<file path="config.mk">
export PLATFORM = ihp-sg13g2
export DESIGN_NAME = hazard_unit
export DESIGN_NICKNAME = d
export VERILOG_FILES = /design/src/rtl/hazard_pkg.sv /design/src/rtl/hazard_match.sv /design/src/rtl/hazard_unit.sv
export SDC_FILE = /design/constraint.sdc
export NUM_CORES = 1
export LEC_CHECK = 0
export BUFFER_PORTS_ARGS = -buffer_cell sg13g2_buf_2
export CORE_ASPECT_RATIO = 1.75
export CORE_MARGIN = 25
export CORE_UTILIZATION = 45
export CTS_BUF_LIST = sg13g2_buf_8
export DETAILED_ROUTE_END_ITERATION = 8
export PLACE_DENSITY = 0.74
export SYNTH_ARGS = -nofsm -noshare
export SYNTH_HDL_FRONTEND = slang
export SYNTH_SLANG_ARGS = --single-unit
</file>
<file path="constraint.sdc">
create_clock -name clk -period 1.76 [get_ports clk]
set_input_delay 0.088 -clock clk [delete_from_list [all_inputs] [get_ports clk]]
set_output_delay 0.088 -clock clk [all_outputs]
set_load 0.005 [all_outputs]
</file>
<file path="src/rtl/hazard_pkg.sv">
// Shared types and helpers for the pipeline hazard unit.
package hazard_pkg;

    // Widest register address the tag pipeline can hold; narrower addresses
    // are zero-extended into the entry so one struct serves every AW <= 16.
    localparam int ADDR_MAX = 16;

    // Select value meaning "read the register file, no bypass".
    localparam int FWD_SEL_RF = 0;

    // One tracked in-flight instruction.
    typedef struct packed {
        logic                valid;
        logic                wr;
        logic                load;
        logic [ADDR_MAX-1:0] addr;
    } stage_t;

    // Select width: must encode 0 (register file) plus stages 1..n.
    function automatic int sel_width(input int stages);
        return $clog2(stages + 1);
    endfunction

endpackage

</file>
<file path="src/rtl/hazard_match.sv">
// Per-port priority matcher: finds the youngest in-flight writer of the
// source register and flags it when its load data is not yet available.
module hazard_match
    import hazard_pkg::*;
#(
    parameter int AW         = 4,
    parameter int FWD_STAGES = 3,
    parameter int LOAD_LAT   = 1,
    parameter int SELW       = sel_width(FWD_STAGES)
) (
    input  logic [AW-1:0]                 src_addr_i,
    input  logic                          src_rd_i,
    input  stage_t [FWD_STAGES-1:0]       stages_i,
    output logic [SELW-1:0]               sel_o,
    output logic                          blocked_o
);

    // Scan oldest to youngest so the youngest match overwrites older ones;
    // blocked_o is overwritten together with sel_o, so only the youngest
    // match decides whether the port has to wait for load data.
    always_comb begin
        sel_o     = SELW'(FWD_SEL_RF);
        blocked_o = 1'b0;
        if (src_rd_i) begin
            for (int k = FWD_STAGES; k >= 1; k--) begin
                if (stages_i[k-1].valid && stages_i[k-1].wr &&
                    (stages_i[k-1].addr == ADDR_MAX'(src_addr_i))) begin
                    sel_o     = SELW'(k);
                    blocked_o = stages_i[k-1].load && (k <= LOAD_LAT);
                end
            end
        end
    end

endmodule

</file>
<file path="src/rtl/hazard_unit.sv">
// Pipeline hazard unit: tracks destination tags of in-flight instructions,
// produces per-port bypass selects and a freeze for load-use hazards.
//
// Handshake: there is no valid/ready pair here. issue_valid qualifies the
// issue_* fields for one cycle and is only accepted when freeze=0; while
// freeze=1 the issue fields are ignored and a bubble enters stage 1.
module hazard_unit
    import hazard_pkg::*;
#(
    parameter  int NUM_SRC    = 4,
    parameter  int AW         = 4,
    parameter  int FWD_STAGES = 3,
    parameter  int LOAD_LAT   = 1,
    localparam int SELW       = sel_width(FWD_STAGES)
) (
    input  logic                    clk,
    input  logic                    rst_n,
    input  logic                    issue_valid,
    input  logic [AW-1:0]           issue_rd,
    input  logic                    issue_wr,
    input  logic                    issue_load,
    input  logic [NUM_SRC*AW-1:0]   src_addr,
    input  logic [NUM_SRC-1:0]      src_rd,
    input  logic                    flush,
    input  logic                    stat_clr,
    output logic [NUM_SRC*SELW-1:0] fwd_sel,
    output logic                    freeze,
    output logic [15:0]             stall_cnt
);

    stage_t [FWD_STAGES-1:0] stage_q, stage_d;
    logic   [NUM_SRC-1:0]    blocked;
    logic   [15:0]           stall_cnt_q, stall_cnt_d;

    // Every read port gets its own matcher over the same tag pipeline.
    for (genvar gi = 0; gi < NUM_SRC; gi++) begin : g_port
        hazard_match #(
            .AW        (AW),
            .FWD_STAGES(FWD_STAGES),
            .LOAD_LAT  (LOAD_LAT),
            .SELW      (SELW)
        ) u_match (
            .src_addr_i(src_addr[gi*AW +: AW]),
            .src_rd_i  (src_rd[gi]),
            .stages_i  (stage_q),
            .sel_o     (fwd_sel[gi*SELW +: SELW]),
            .blocked_o (blocked[gi])
        );
    end

    assign freeze    = |blocked;
    assign stall_cnt = stall_cnt_q;

    // Tag pipeline next state: flush wins, otherwise shift and insert the
    // issuing instruction, or a bubble while frozen.
    always_comb begin
        stage_d = '0;
        if (!flush) begin
            if (!freeze) begin
                stage_d[0].valid = issue_valid;
                stage_d[0].wr    = issue_wr;
                stage_d[0].load  = issue_load;
                stage_d[0].addr  = ADDR_MAX'(issue_rd);
            end
            for (int k = 1; k < FWD_STAGES; k++) begin
                stage_d[k] = stage_q[k-1];
            end
        end
    end

    // Freeze-cycle counter: clear beats increment, saturates at all ones.
    always_comb begin
        stall_cnt_d = stall_cnt_q;
        if (stat_clr) begin
            stall_cnt_d = '0;
        end else if (freeze && (stall_cnt_q != 16'hFFFF)) begin
            stall_cnt_d = stall_cnt_q + 16'd1;
        end
    end

    // State registers; async reset empties the pipeline so freeze drops at once.
    always_ff @(posedge clk or negedge rst_n) begin
        if (!rst_n) begin
            stage_q     <= '0;
            stall_cnt_q <= '0;
        end else begin
            stage_q     <= stage_d;
            stall_cnt_q <= stall_cnt_d;
        end
    end

endmodule

</file>
---- Word-level counts from Yosys, hierarchy flattened ----
Cells that the tools add are included.
storage, ports and cells
  flip-flop bits (word level) ............. 72
  bits in latches ......................... 0
  memory bits (writable) .................. 0
  ROM bits ................................ 0
  input bits .............................. 31
  logic and storage cells ................. 72
  memories kept ........................... 0
operators by class
  add/subtract/negate cells ............... 1
  multipliers ............................. 0
  div/mod/pow operators ................... 0
  order comparisons ....................... 0
  equal/unequal tests ..................... 13
  shifts and indexed selects .............. 0
  mux-type cells .......................... 28
  bitwise operators ....................... 0
  reduce and logical (&&, ||, !) cells .... 18
operator list
  cell                     number
  $eq A16 B4 Y1            12
  $mux W57                 1
  $mux W16                 2
  $mux W2                  16
  $mux W19                 1
  $add A16 B1 Y16 const B  1
  $logic_and A1 B1 Y1      16
  $ne A16 B16 Y1 const B   1
  $mux W1                  8
  $reduce_or A4 Y1         1
  $reduce_bool A2 Y1       1

---- Longest topological paths before layout ----
Gate-level depths: netlist of run 1.
  depth after elaboration ................. 8
  depth in mapped cells ................... 9
  gate-level depth less buffers ........... 6

---- Cells and area by module ----
Synthesis of run 1 repeated with hierarchy kept, for this count alone.
second synthesis, totals
  cells, all modules ...................... 302
  area, all modules ....................... 4,880.7 µm²
by module, submodules not included
  module        times used  cells each  area an instance (µm²)  seq. area each (µm²)
  hazard_unit   1           142         2,863.1                 1,812.6
  hazard_match  4           40          504.4                   0.0

---- Worst setup path after synthesis of run 1 ----
OpenSTA, ideal clock, no wires.
  path kind ............................... flip-flop to flip-flop
  start ................................... register stall_cnt_q[0], in the netlist stall_cnt[0]
  end ..................................... register stall_cnt_q[2], in the netlist stall_cnt[2]
  arrival time ............................ 1,318 ps
  slack ................................... 321 ps
  stages on the path, launching flop included .. 10
  path buffers ............................ 3
  clock period less this slack ............ 1,439 ps
  path through ............................ dfrbpq_1 > and4_2 > and4_1 > buf_8 > and3_2 > a221oi_1 > buf_4 > buf_8 > nand3_1 > mux2_1
between the ends
  longest elaborated chain between the ends .. 3
  elaborated cells on any way between the ends .. 6
  classes of those cells .................. add/sub: 1; eq/ne: 1; mux: 2; reduce/logical: 2
ends and longest elaborated chain
  item                                               RTL line                              text
  start, declared                                    hazard_unit.sv:33                     logic [15:0] stall_cnt_q, stall_cnt_d;
  start signal, assigned                             hazard_unit.sv:88                     stall_cnt_q <= stall_cnt_d;
  $add A16 B1 Y16 or $ne A16 B16 Y1 (tied branches)  hazard_unit.sv:77, hazard_unit.sv:76
  $mux W16 or $logic_and A1 B1 Y1 (tied branches)    hazard_unit.sv:76                     end else if (freeze && (stall_cnt_q != 16'hFFFF)) begin
  $mux W16 or $reduce_bool A2 Y1 (tied branches)     n/a
Parallel ways exist; a longest one is shown, timed or not. The select of a mux whose other input is x is not followed.
A chain may end at the register's enable or synchronous reset.

---- Worst setup path in the final report of run 1 ----
  start ................................... register stage_q[0] in the netlist's numbering
  end ..................................... register stall_cnt_q[1], in the netlist stall_cnt[1]
between the ends
  longest elaborated chain between the ends .. 7
  elaborated cells on any way between the ends .. 19
  classes of those cells .................. eq/ne: 4; mux: 8; reduce/logical: 7
ends and longest elaborated chain
  item                                     RTL line            text
  start, declared                          hazard_unit.sv:31   stage_t [FWD_STAGES-1:0] stage_q, stage_d;
  start signal, assigned                   hazard_unit.sv:87   stage_q <= stage_d;
  $eq A16 B4 Y1                            hazard_match.sv:27  (stages_i[k-1].addr == ADDR_MAX'(src_addr_i))) begin
  $logic_and A1 B1 Y1                      hazard_match.sv:26  if (stages_i[k-1].valid && stages_i[k-1].wr &&
  $mux W1                                  hazard_match.sv:26
  $mux W1                                  hazard_match.sv:24  if (src_rd_i) begin
  $reduce_or A4 Y1 (*)                     hazard_unit.sv:51   assign freeze = |blocked;
  $logic_and A1 B1 Y1 (*)                  hazard_unit.sv:76
  $reduce_bool A2 Y1 (no source line) (*)  n/a
Every way passes the cells marked *; elsewhere a longest branch is shown, timed or not.

==> summary.txt, run 1 <==
Clock Tree Buf Depth: 2
critical path arrival: 1.63 ns
RSZ-0062 raised after global routing: false
first-pass GRT wire length: 12.6 mm
Die Wd: 121 microns
max-fanout violation count: 0
CTS buffer count: 9
CP Class: reg2reg
layout cell share with drive strength beyond 1: 0.221
Layout Nets: 340
ant diodes: 0
compound-gate portion of the synthesized area: 0.0519
Total GRT Usage: 0.0555
outcome: finished, final reports clean
first-pass iteration count of the detailed router: 4
Slew @ Worst Pin: 0.231 ns
simple logic cell fraction of the synthesized area: 0.252
Clock Skews: 0.00190 ns
Slowest Stage Delay on Critical Path: 0.24 ns
Cells after Synth: 238
fin cells: 312
max layer used: Metal4
placed insts: 298
#FFs+latches synth: 35
min Tclk post-route: 1.58 ns
WL Metal4: 152 microns
1st-iter DRT viols: 92
XOR/XNOR Fraction of Synth Area: 0.179
clock sink count: 35
crit-path most repeated cell: buf_1
worst skew pair latency: 0.17 ns
Reg clk slew, reported paths: 0.03 ns
syn nets: 269
CP cell instances: xor2_1 -> nor4_2 -> a22oi_1 -> a221oi_1 -> buf_1 -> buf_1 -> nand2_1 -> mux2_1
vias after detailed routing: 1819
yosys synthesis warning count: 1
WL per Instance: 26.2 microns
RePlAce Congestion: 0.542
Detailed Route WL: 8.18 mm
total gr overflow: 0
WL Metal3: 3.22 mm
initial antenna violation count: 0
Metal2 WL: 4.80 mm
Min-Delay Path Class: in2reg
Final ANT Viol Nets: 0
Avg Synthesized Cell Area: 16.7 sq um
routed vias/inst: 5.83
main combinational cell family by area after synthesis: simple AND/OR/NAND/NOR gates
num ports: 56
commonest cells after routing, fill and taps aside: 56 x buf_2, 35 x dfrbpq_1, 27 x nor2_1
final max-slew violation count: 0
crit path max-delay cell type: dfrbpq_1
Tcrit/Tclk final: 0.897
final setup vio count: 0
final hold violations: 0
pin count of the biggest net entering global routing: 9
CTS tree: done
Die H: 174 microns
post-CTS setup repair buffer count: 0
Highest Clock Rate: 633 MHz
Finished Core Util: 0.553
vias in the first global route: 1866
Max FO, Critical Path: 8
most common cell after layout, fill and taps aside: buf_2
setup TNS: 0 ns
# Taps: 0
data required time of the critical path: 1.81 ns
Detailed Place HPWL: 6.90 mm
Netlist Area Pre-Place: 0.00398 sq mm
CTS Hold Bufs: 0
mux share of post-synthesis cell area: 0.0501
area delta synth->final: 18.5%
number of I/O port buffers: 55
htree depth: 3
slew margin rel.: 0.908
Leakage Power: 258 nW
core area: 0.00853 sq mm
max-cap viol count: 0
die area: 0.0211 sq mm
Resized Gates After CTS: 0
Seq/Total Area, Yosys: 0.430
num rows: 32
VDD IR max: 0.00227 V
Netlist cell types: 27
Power per Cell Area: 389 mW/mm^2
CTS root buf: buf_8
startpoint types: flop
initial core utilization: 0.467
Remaining DRCs: 0
Setup crit end kind: flop
[critical path: cells and delay by family (launching register included)]
family                 cells  cell delay, ns
XOR/XNOR                   1            0.13
AO/OA/AOI/OAI              2            0.37
AND/OR/NAND/NOR            2            0.27
buffers and inverters      2            0.31
flip-flops                 1            0.24
multiplexers               1            0.14
[logic make-up after synthesis]
logic type             count (synthesis)
flip-flops                            35
buffers and inverters                 17
XOR/XNOR                              49
AO/OA/AOI/OAI                         19
multiplexers                          11
AND/OR/NAND/NOR                      107
[state kept, by name, indices dropped and copies added, names as in the netlist]
signal / flops
stall_cnt: 16
stage_q: 19
[final timing paths]
path	from	end	slack, ns	cells after the start
setup / recovery	stage_q[0]$_DFF_PN0_	stall_cnt[1]$_DFFE_PN0P_	0.18	8
hold / removal	issue_rd[3]	stage_q[3]$_DFF_PN0_	0.07	2
setup reg to reg	stage_q[0]$_DFF_PN0_	stall_cnt[1]$_DFFE_PN0P_	0.18	8
hold reg to reg	stage_q[36]$_DFF_PN0_	stage_q[55]$_DFF_PN0_	0.27	1
max in group asynchronous	rst_n	stage_q[21]$_DFF_PN0_	1.15	3
min in group asynchronous	rst_n	stall_cnt[2]$_DFFE_PN0P_	0.16	1
[stage by stage]
stage	setup slack (ns)	hold WS, ns	area, sq um	total power (W)
finish	0.181	0.0671	4720	0.00184
global route	0.0501	0.0520	4720	0.00190
CTS	0.180	0.0580	4720	0.00185
detailed placement	0.208	0.239	4480	0.00125
global placement	0.244	0.240	4480	0.00125
floorplan	0.321	0.141	3980	0.00119
[final cells by class]
cell class	instances	area [sq um]
multi-input combinational	186	2120
sequential	35	1710
inverter	9	49.0
clock inverter	5	27.2
fill	494	3810
clock buffer	9	212
timing repair buffer	68	595
[routing by layer]
| metal | global-route usage | vias up |
|---|---|---|
| Metal1 | - | 980 |
| Metal2 | 0.153 | 813 |
| Metal3 | 0.0753 | 26 |
| Metal4 | 0.00109 | 0 |
| Metal5 | 0 | - |
[Yosys cell counts (all sizes together)]
cell | instances | area (sq um)
a21o | 3 | 38.1
nand4 | 13 | 142
nor4 | 2 | 43.5
nand3b | 2 | 25.4
and3 | 2 | 25.4
inv | 9 | 49.0
nand3 | 9 | 81.6
buf | 8 | 98.0
a21oi | 8 | 72.6
and4 | 6 | 88.9
a221oi | 3 | 43.5
nor2 | 27 | 196
xor2 | 24 | 348
nor3 | 4 | 36.3
nand2 | 8 | 58.1
nor2b | 23 | 209
o21ai | 1 | 9.07
a22oi | 4 | 43.4
and2 | 10 | 90.7
mux2 | 11 | 200
xnor2 | 25 | 363
dfrbpq | 35 | 1710
nand2b | 1 | 9.07
[power breakdown]
group | total [W] | switching (W) | internal (W)
logic | 0.000133 | 0.0000688 | 0.0000642
registers | 0.00111 | 0.0000136 | 0.00109
clock network | 0.000594 | 0.000211 | 0.000383
total | 0.00184 | 0.000294 | 0.00154
No activity file was read; power rests on OpenSTA's default activity.
==> inputs of run 2 (changes only) <==
--- a/config.mk
+++ b/config.mk
@@ -12,6 +12,7 @@
 export CTS_BUF_LIST = sg13g2_buf_8
 export DETAILED_ROUTE_END_ITERATION = 8
 export PLACE_DENSITY = 0.74
+export SETUP_SLACK_MARGIN = 0.2
 export SYNTH_ARGS = -nofsm -noshare
 export SYNTH_HDL_FRONTEND = slang
 export SYNTH_SLANG_ARGS = --single-unit
==> run 2 against run 1 <==
Routed wire length increased by 0.45%. Hold slack better by 0.00063 ns. Clock skew barely moved. Die area is the same. Combinational power is essentially flat.
==> summary.txt, run 2 (synthesis results as in run 1) <==
number of I/O port buffers: 55 (unchanged)
CP endpoint: stall_cnt[1]$_DFFE_PN0P_ (unchanged)
vias in the first global route: 1872 (was 1866)
WL Metal3: 3.26 mm (was 3.22 mm)
data required time of the critical path: 1.81 ns (about the same)
Detailed Route WL: 8.21 mm (was 8.18 mm)
CTS Hold Bufs: 0 (unchanged)
Clock Tree Buf Depth: 2 (unchanged)
fin cells: 315 (was 312)
Reg clk slew, reported paths: 0.03 ns (about the same)
placed insts: 298 (unchanged)
htree depth: 3 (unchanged)
final setup vio count: 0 (unchanged)
slew margin rel.: 0.906 (was 0.908)
final max-slew violation count: 0 (unchanged)
CP Class: reg2reg (unchanged)
first-pass GRT wire length: 12.6 mm (about the same)
routed vias/inst: 5.84 (was 5.83)
max-cap viol count: 0 (unchanged)
Largest register FFs: 19 (unchanged)
Remaining DRCs: 0 (unchanged)
Setup crit end kind: flop (unchanged)
register-to-register path setup slack: 0.30 ns (was 0.18 ns)
CP Launch Point: stall_cnt[0]$_DFFE_PN0P_ (was stage_q[0]$_DFF_PN0_)
Combinational Power Share: 0.074 (was 0.072)
Max FO, Critical Path: 8 (unchanged)
Min-Delay Path Class: in2reg (unchanged)
vias after detailed routing: 1841 (was 1819)
critical path arrival: 1.51 ns (was 1.63 ns)
reg2reg path depth: 8 (unchanged)
Total GRT Usage: 0.0556 (was 0.0555)
first-pass iteration count of the detailed router: 4 (unchanged)
Detailed Place HPWL: 6.90 mm (unchanged)
worst skew pair latency: 0.17 ns (about the same)
outcome: finished, final reports clean (unchanged)
die area: 0.0211 sq mm (unchanged)
reg2reg end: stall_cnt[1]$_DFFE_PN0P_ (unchanged)
RePlAce Congestion: 0.542 (unchanged)
most common cell after layout, fill and taps aside: buf_2 (unchanged)
Switch Pwr: 0.000294 W (about the same)
ant diodes: 0 (unchanged)
layout cell share with drive strength beyond 1: 0.241 (was 0.221)
CTS buffer count: 9 (unchanged)
Power per Cell Area: 386 mW/mm^2 (was 389 mW/mm^2)
Int Power: 0.00154 W (about the same)
# Taps: 0 (unchanged)
Layout Nets: 343 (was 340)
clock power share: 0.323 (was 0.324)
setup TNS: 0 ns (unchanged)
core area: 0.00853 sq mm (unchanged)
VDD IR max: 0.00228 V (was 0.00227 V)
pin count of the biggest net entering global routing: 9 (unchanged)
Die H: 174 microns (unchanged)
clock sink count: 35 (unchanged)
Clock Skews: 0.00165 ns (was 0.00190 ns)
final worst slack: 0.298 ns (was 0.181 ns)
Seq pwr share: 0.603 (was 0.604)
1st-iter DRT viols: 90 (was 92)
pre-CTS WS: 0.208 ns (unchanged)
worst hold margin: 0.0677 ns (was 0.0671 ns)
startpoint types: flop (unchanged)
reg2reg start: stall_cnt[0]$_DFFE_PN0P_ (was stage_q[0]$_DFF_PN0_)
Metal2 WL: 4.61 mm (was 4.80 mm)
WL Metal4: 351 microns (was 152 microns)
final hold violations: 0 (unchanged)
Highest Clock Rate: 684 MHz (was 633 MHz)
Tcrit/Tclk final: 0.831 (was 0.897)
WL per Instance: 26.1 microns (was 26.2 microns)
area delta synth->final: 19.6% (was 18.5%)
Top reg by flops: stage_q (unchanged)
initial antenna violation count: 0 (unchanged)
Sw Share: 0.160 (about the same)
Final ANT Viol Nets: 0 (unchanged)
CTS tree: done (unchanged)
total gr overflow: 0 (unchanged)
num rows: 32 (unchanged)
Slew @ Worst Pin: 0.235 ns (was 0.231 ns)
min Tclk post-route: 1.46 ns (was 1.58 ns)
initial core utilization: 0.467 (unchanged)
RSZ-0062 raised after global routing: false (unchanged)
num ports: 56 (unchanged)
CTS root buf: buf_8 (unchanged)
Finished Core Util: 0.558 (was 0.553)
Die Wd: 121 microns (unchanged)
commonest cells after routing, fill and taps aside: 58 x buf_2, 32 x dfrbpq_1, 27 x nor2_1 (was 56 x buf_2, 35 x dfrbpq_1, 27 x nor2_1)
Leakage Power: 258 nW (about the same)
max-fanout violation count: 0 (unchanged)
==> run 2: timing repair <==
action | 4_1_cts | 5_1_grt
setup buffers | 0 | 3
setup endpoints to repair | 4 | 12
pin swaps | 0 | 5
endpoints found under the hold margin | 0 | 0
gates resized for setup | 2 | 5
==> run 2: power by group through the flow <==
stage	clock [W]	combinational, W	sequential, W
2_1_floorplan	0	0.0000726	0.00111
3_3_place_gp	0	0.000129	0.00112
3_5_place_dp	0	0.000132	0.00112
4_1_cts	0.000604	0.000133	0.00111
5_1_grt	0.000643	0.000150	0.00111
6_report	0.000594	0.000136	0.00111
==> run 2: worst min path at each step <==
stage | start | end | slack (ns) | cells after the start
CTS | issue_rd[3] | stage_q[3]$_DFF_PN0_ | 0.06 | 2
finish | issue_rd[3] | stage_q[3]$_DFF_PN0_ | 0.07 | 2
global placement | issue_load | stage_q[16]$_DFF_PN0_ | 0.24 | 2
global route | issue_rd[3] | stage_q[3]$_DFF_PN0_ | 0.05 | 2
floorplan | flush | stage_q[19]$_DFF_PN0_ | 0.14 | 1
detailed placement | issue_wr | stage_q[17]$_DFF_PN0_ | 0.24 | 2
==> run 2: critical path, stage by stage, from the launching register on <==
cell,delay (ns)
dfrbpq_1,0.23
and4_2,0.23
and4_1,0.18
and3_2,0.17
a221oi_1,0.09
buf_2,0.14
buf_1,0.09
nand2_1,0.05
mux2_1,0.15
==> run 2: layer usage <==
| layer | track usage | part of all wire |
|---|---|---|
| Metal5 | 0 | 0 |
| Metal2 | 0.153 | 0.56 |
| Metal3 | 0.0755 | 0.40 |
| Metal4 | 0.00109 | 0.043 |
==> run 2: area by class of cell <==
| cell class | instances | area, sq um |
|---|---|---|
| clock buffer | 9 | 212 |
| fill | 484 | 3770 |
| sequential | 35 | 1720 |
| clock inverter | 5 | 27.2 |
| timing repair buffer | 71 | 621 |
| multi-input combinational | 186 | 2140 |
| inverter | 9 | 49.0 |
==> run 2: through the flow <==
step                power [W]  area, sq um
finish                0.00184         4770
global placement      0.00125         4480
global route          0.00190         4770
detailed placement    0.00125         4480
floorplan             0.00119         3980
CTS                   0.00185         4720
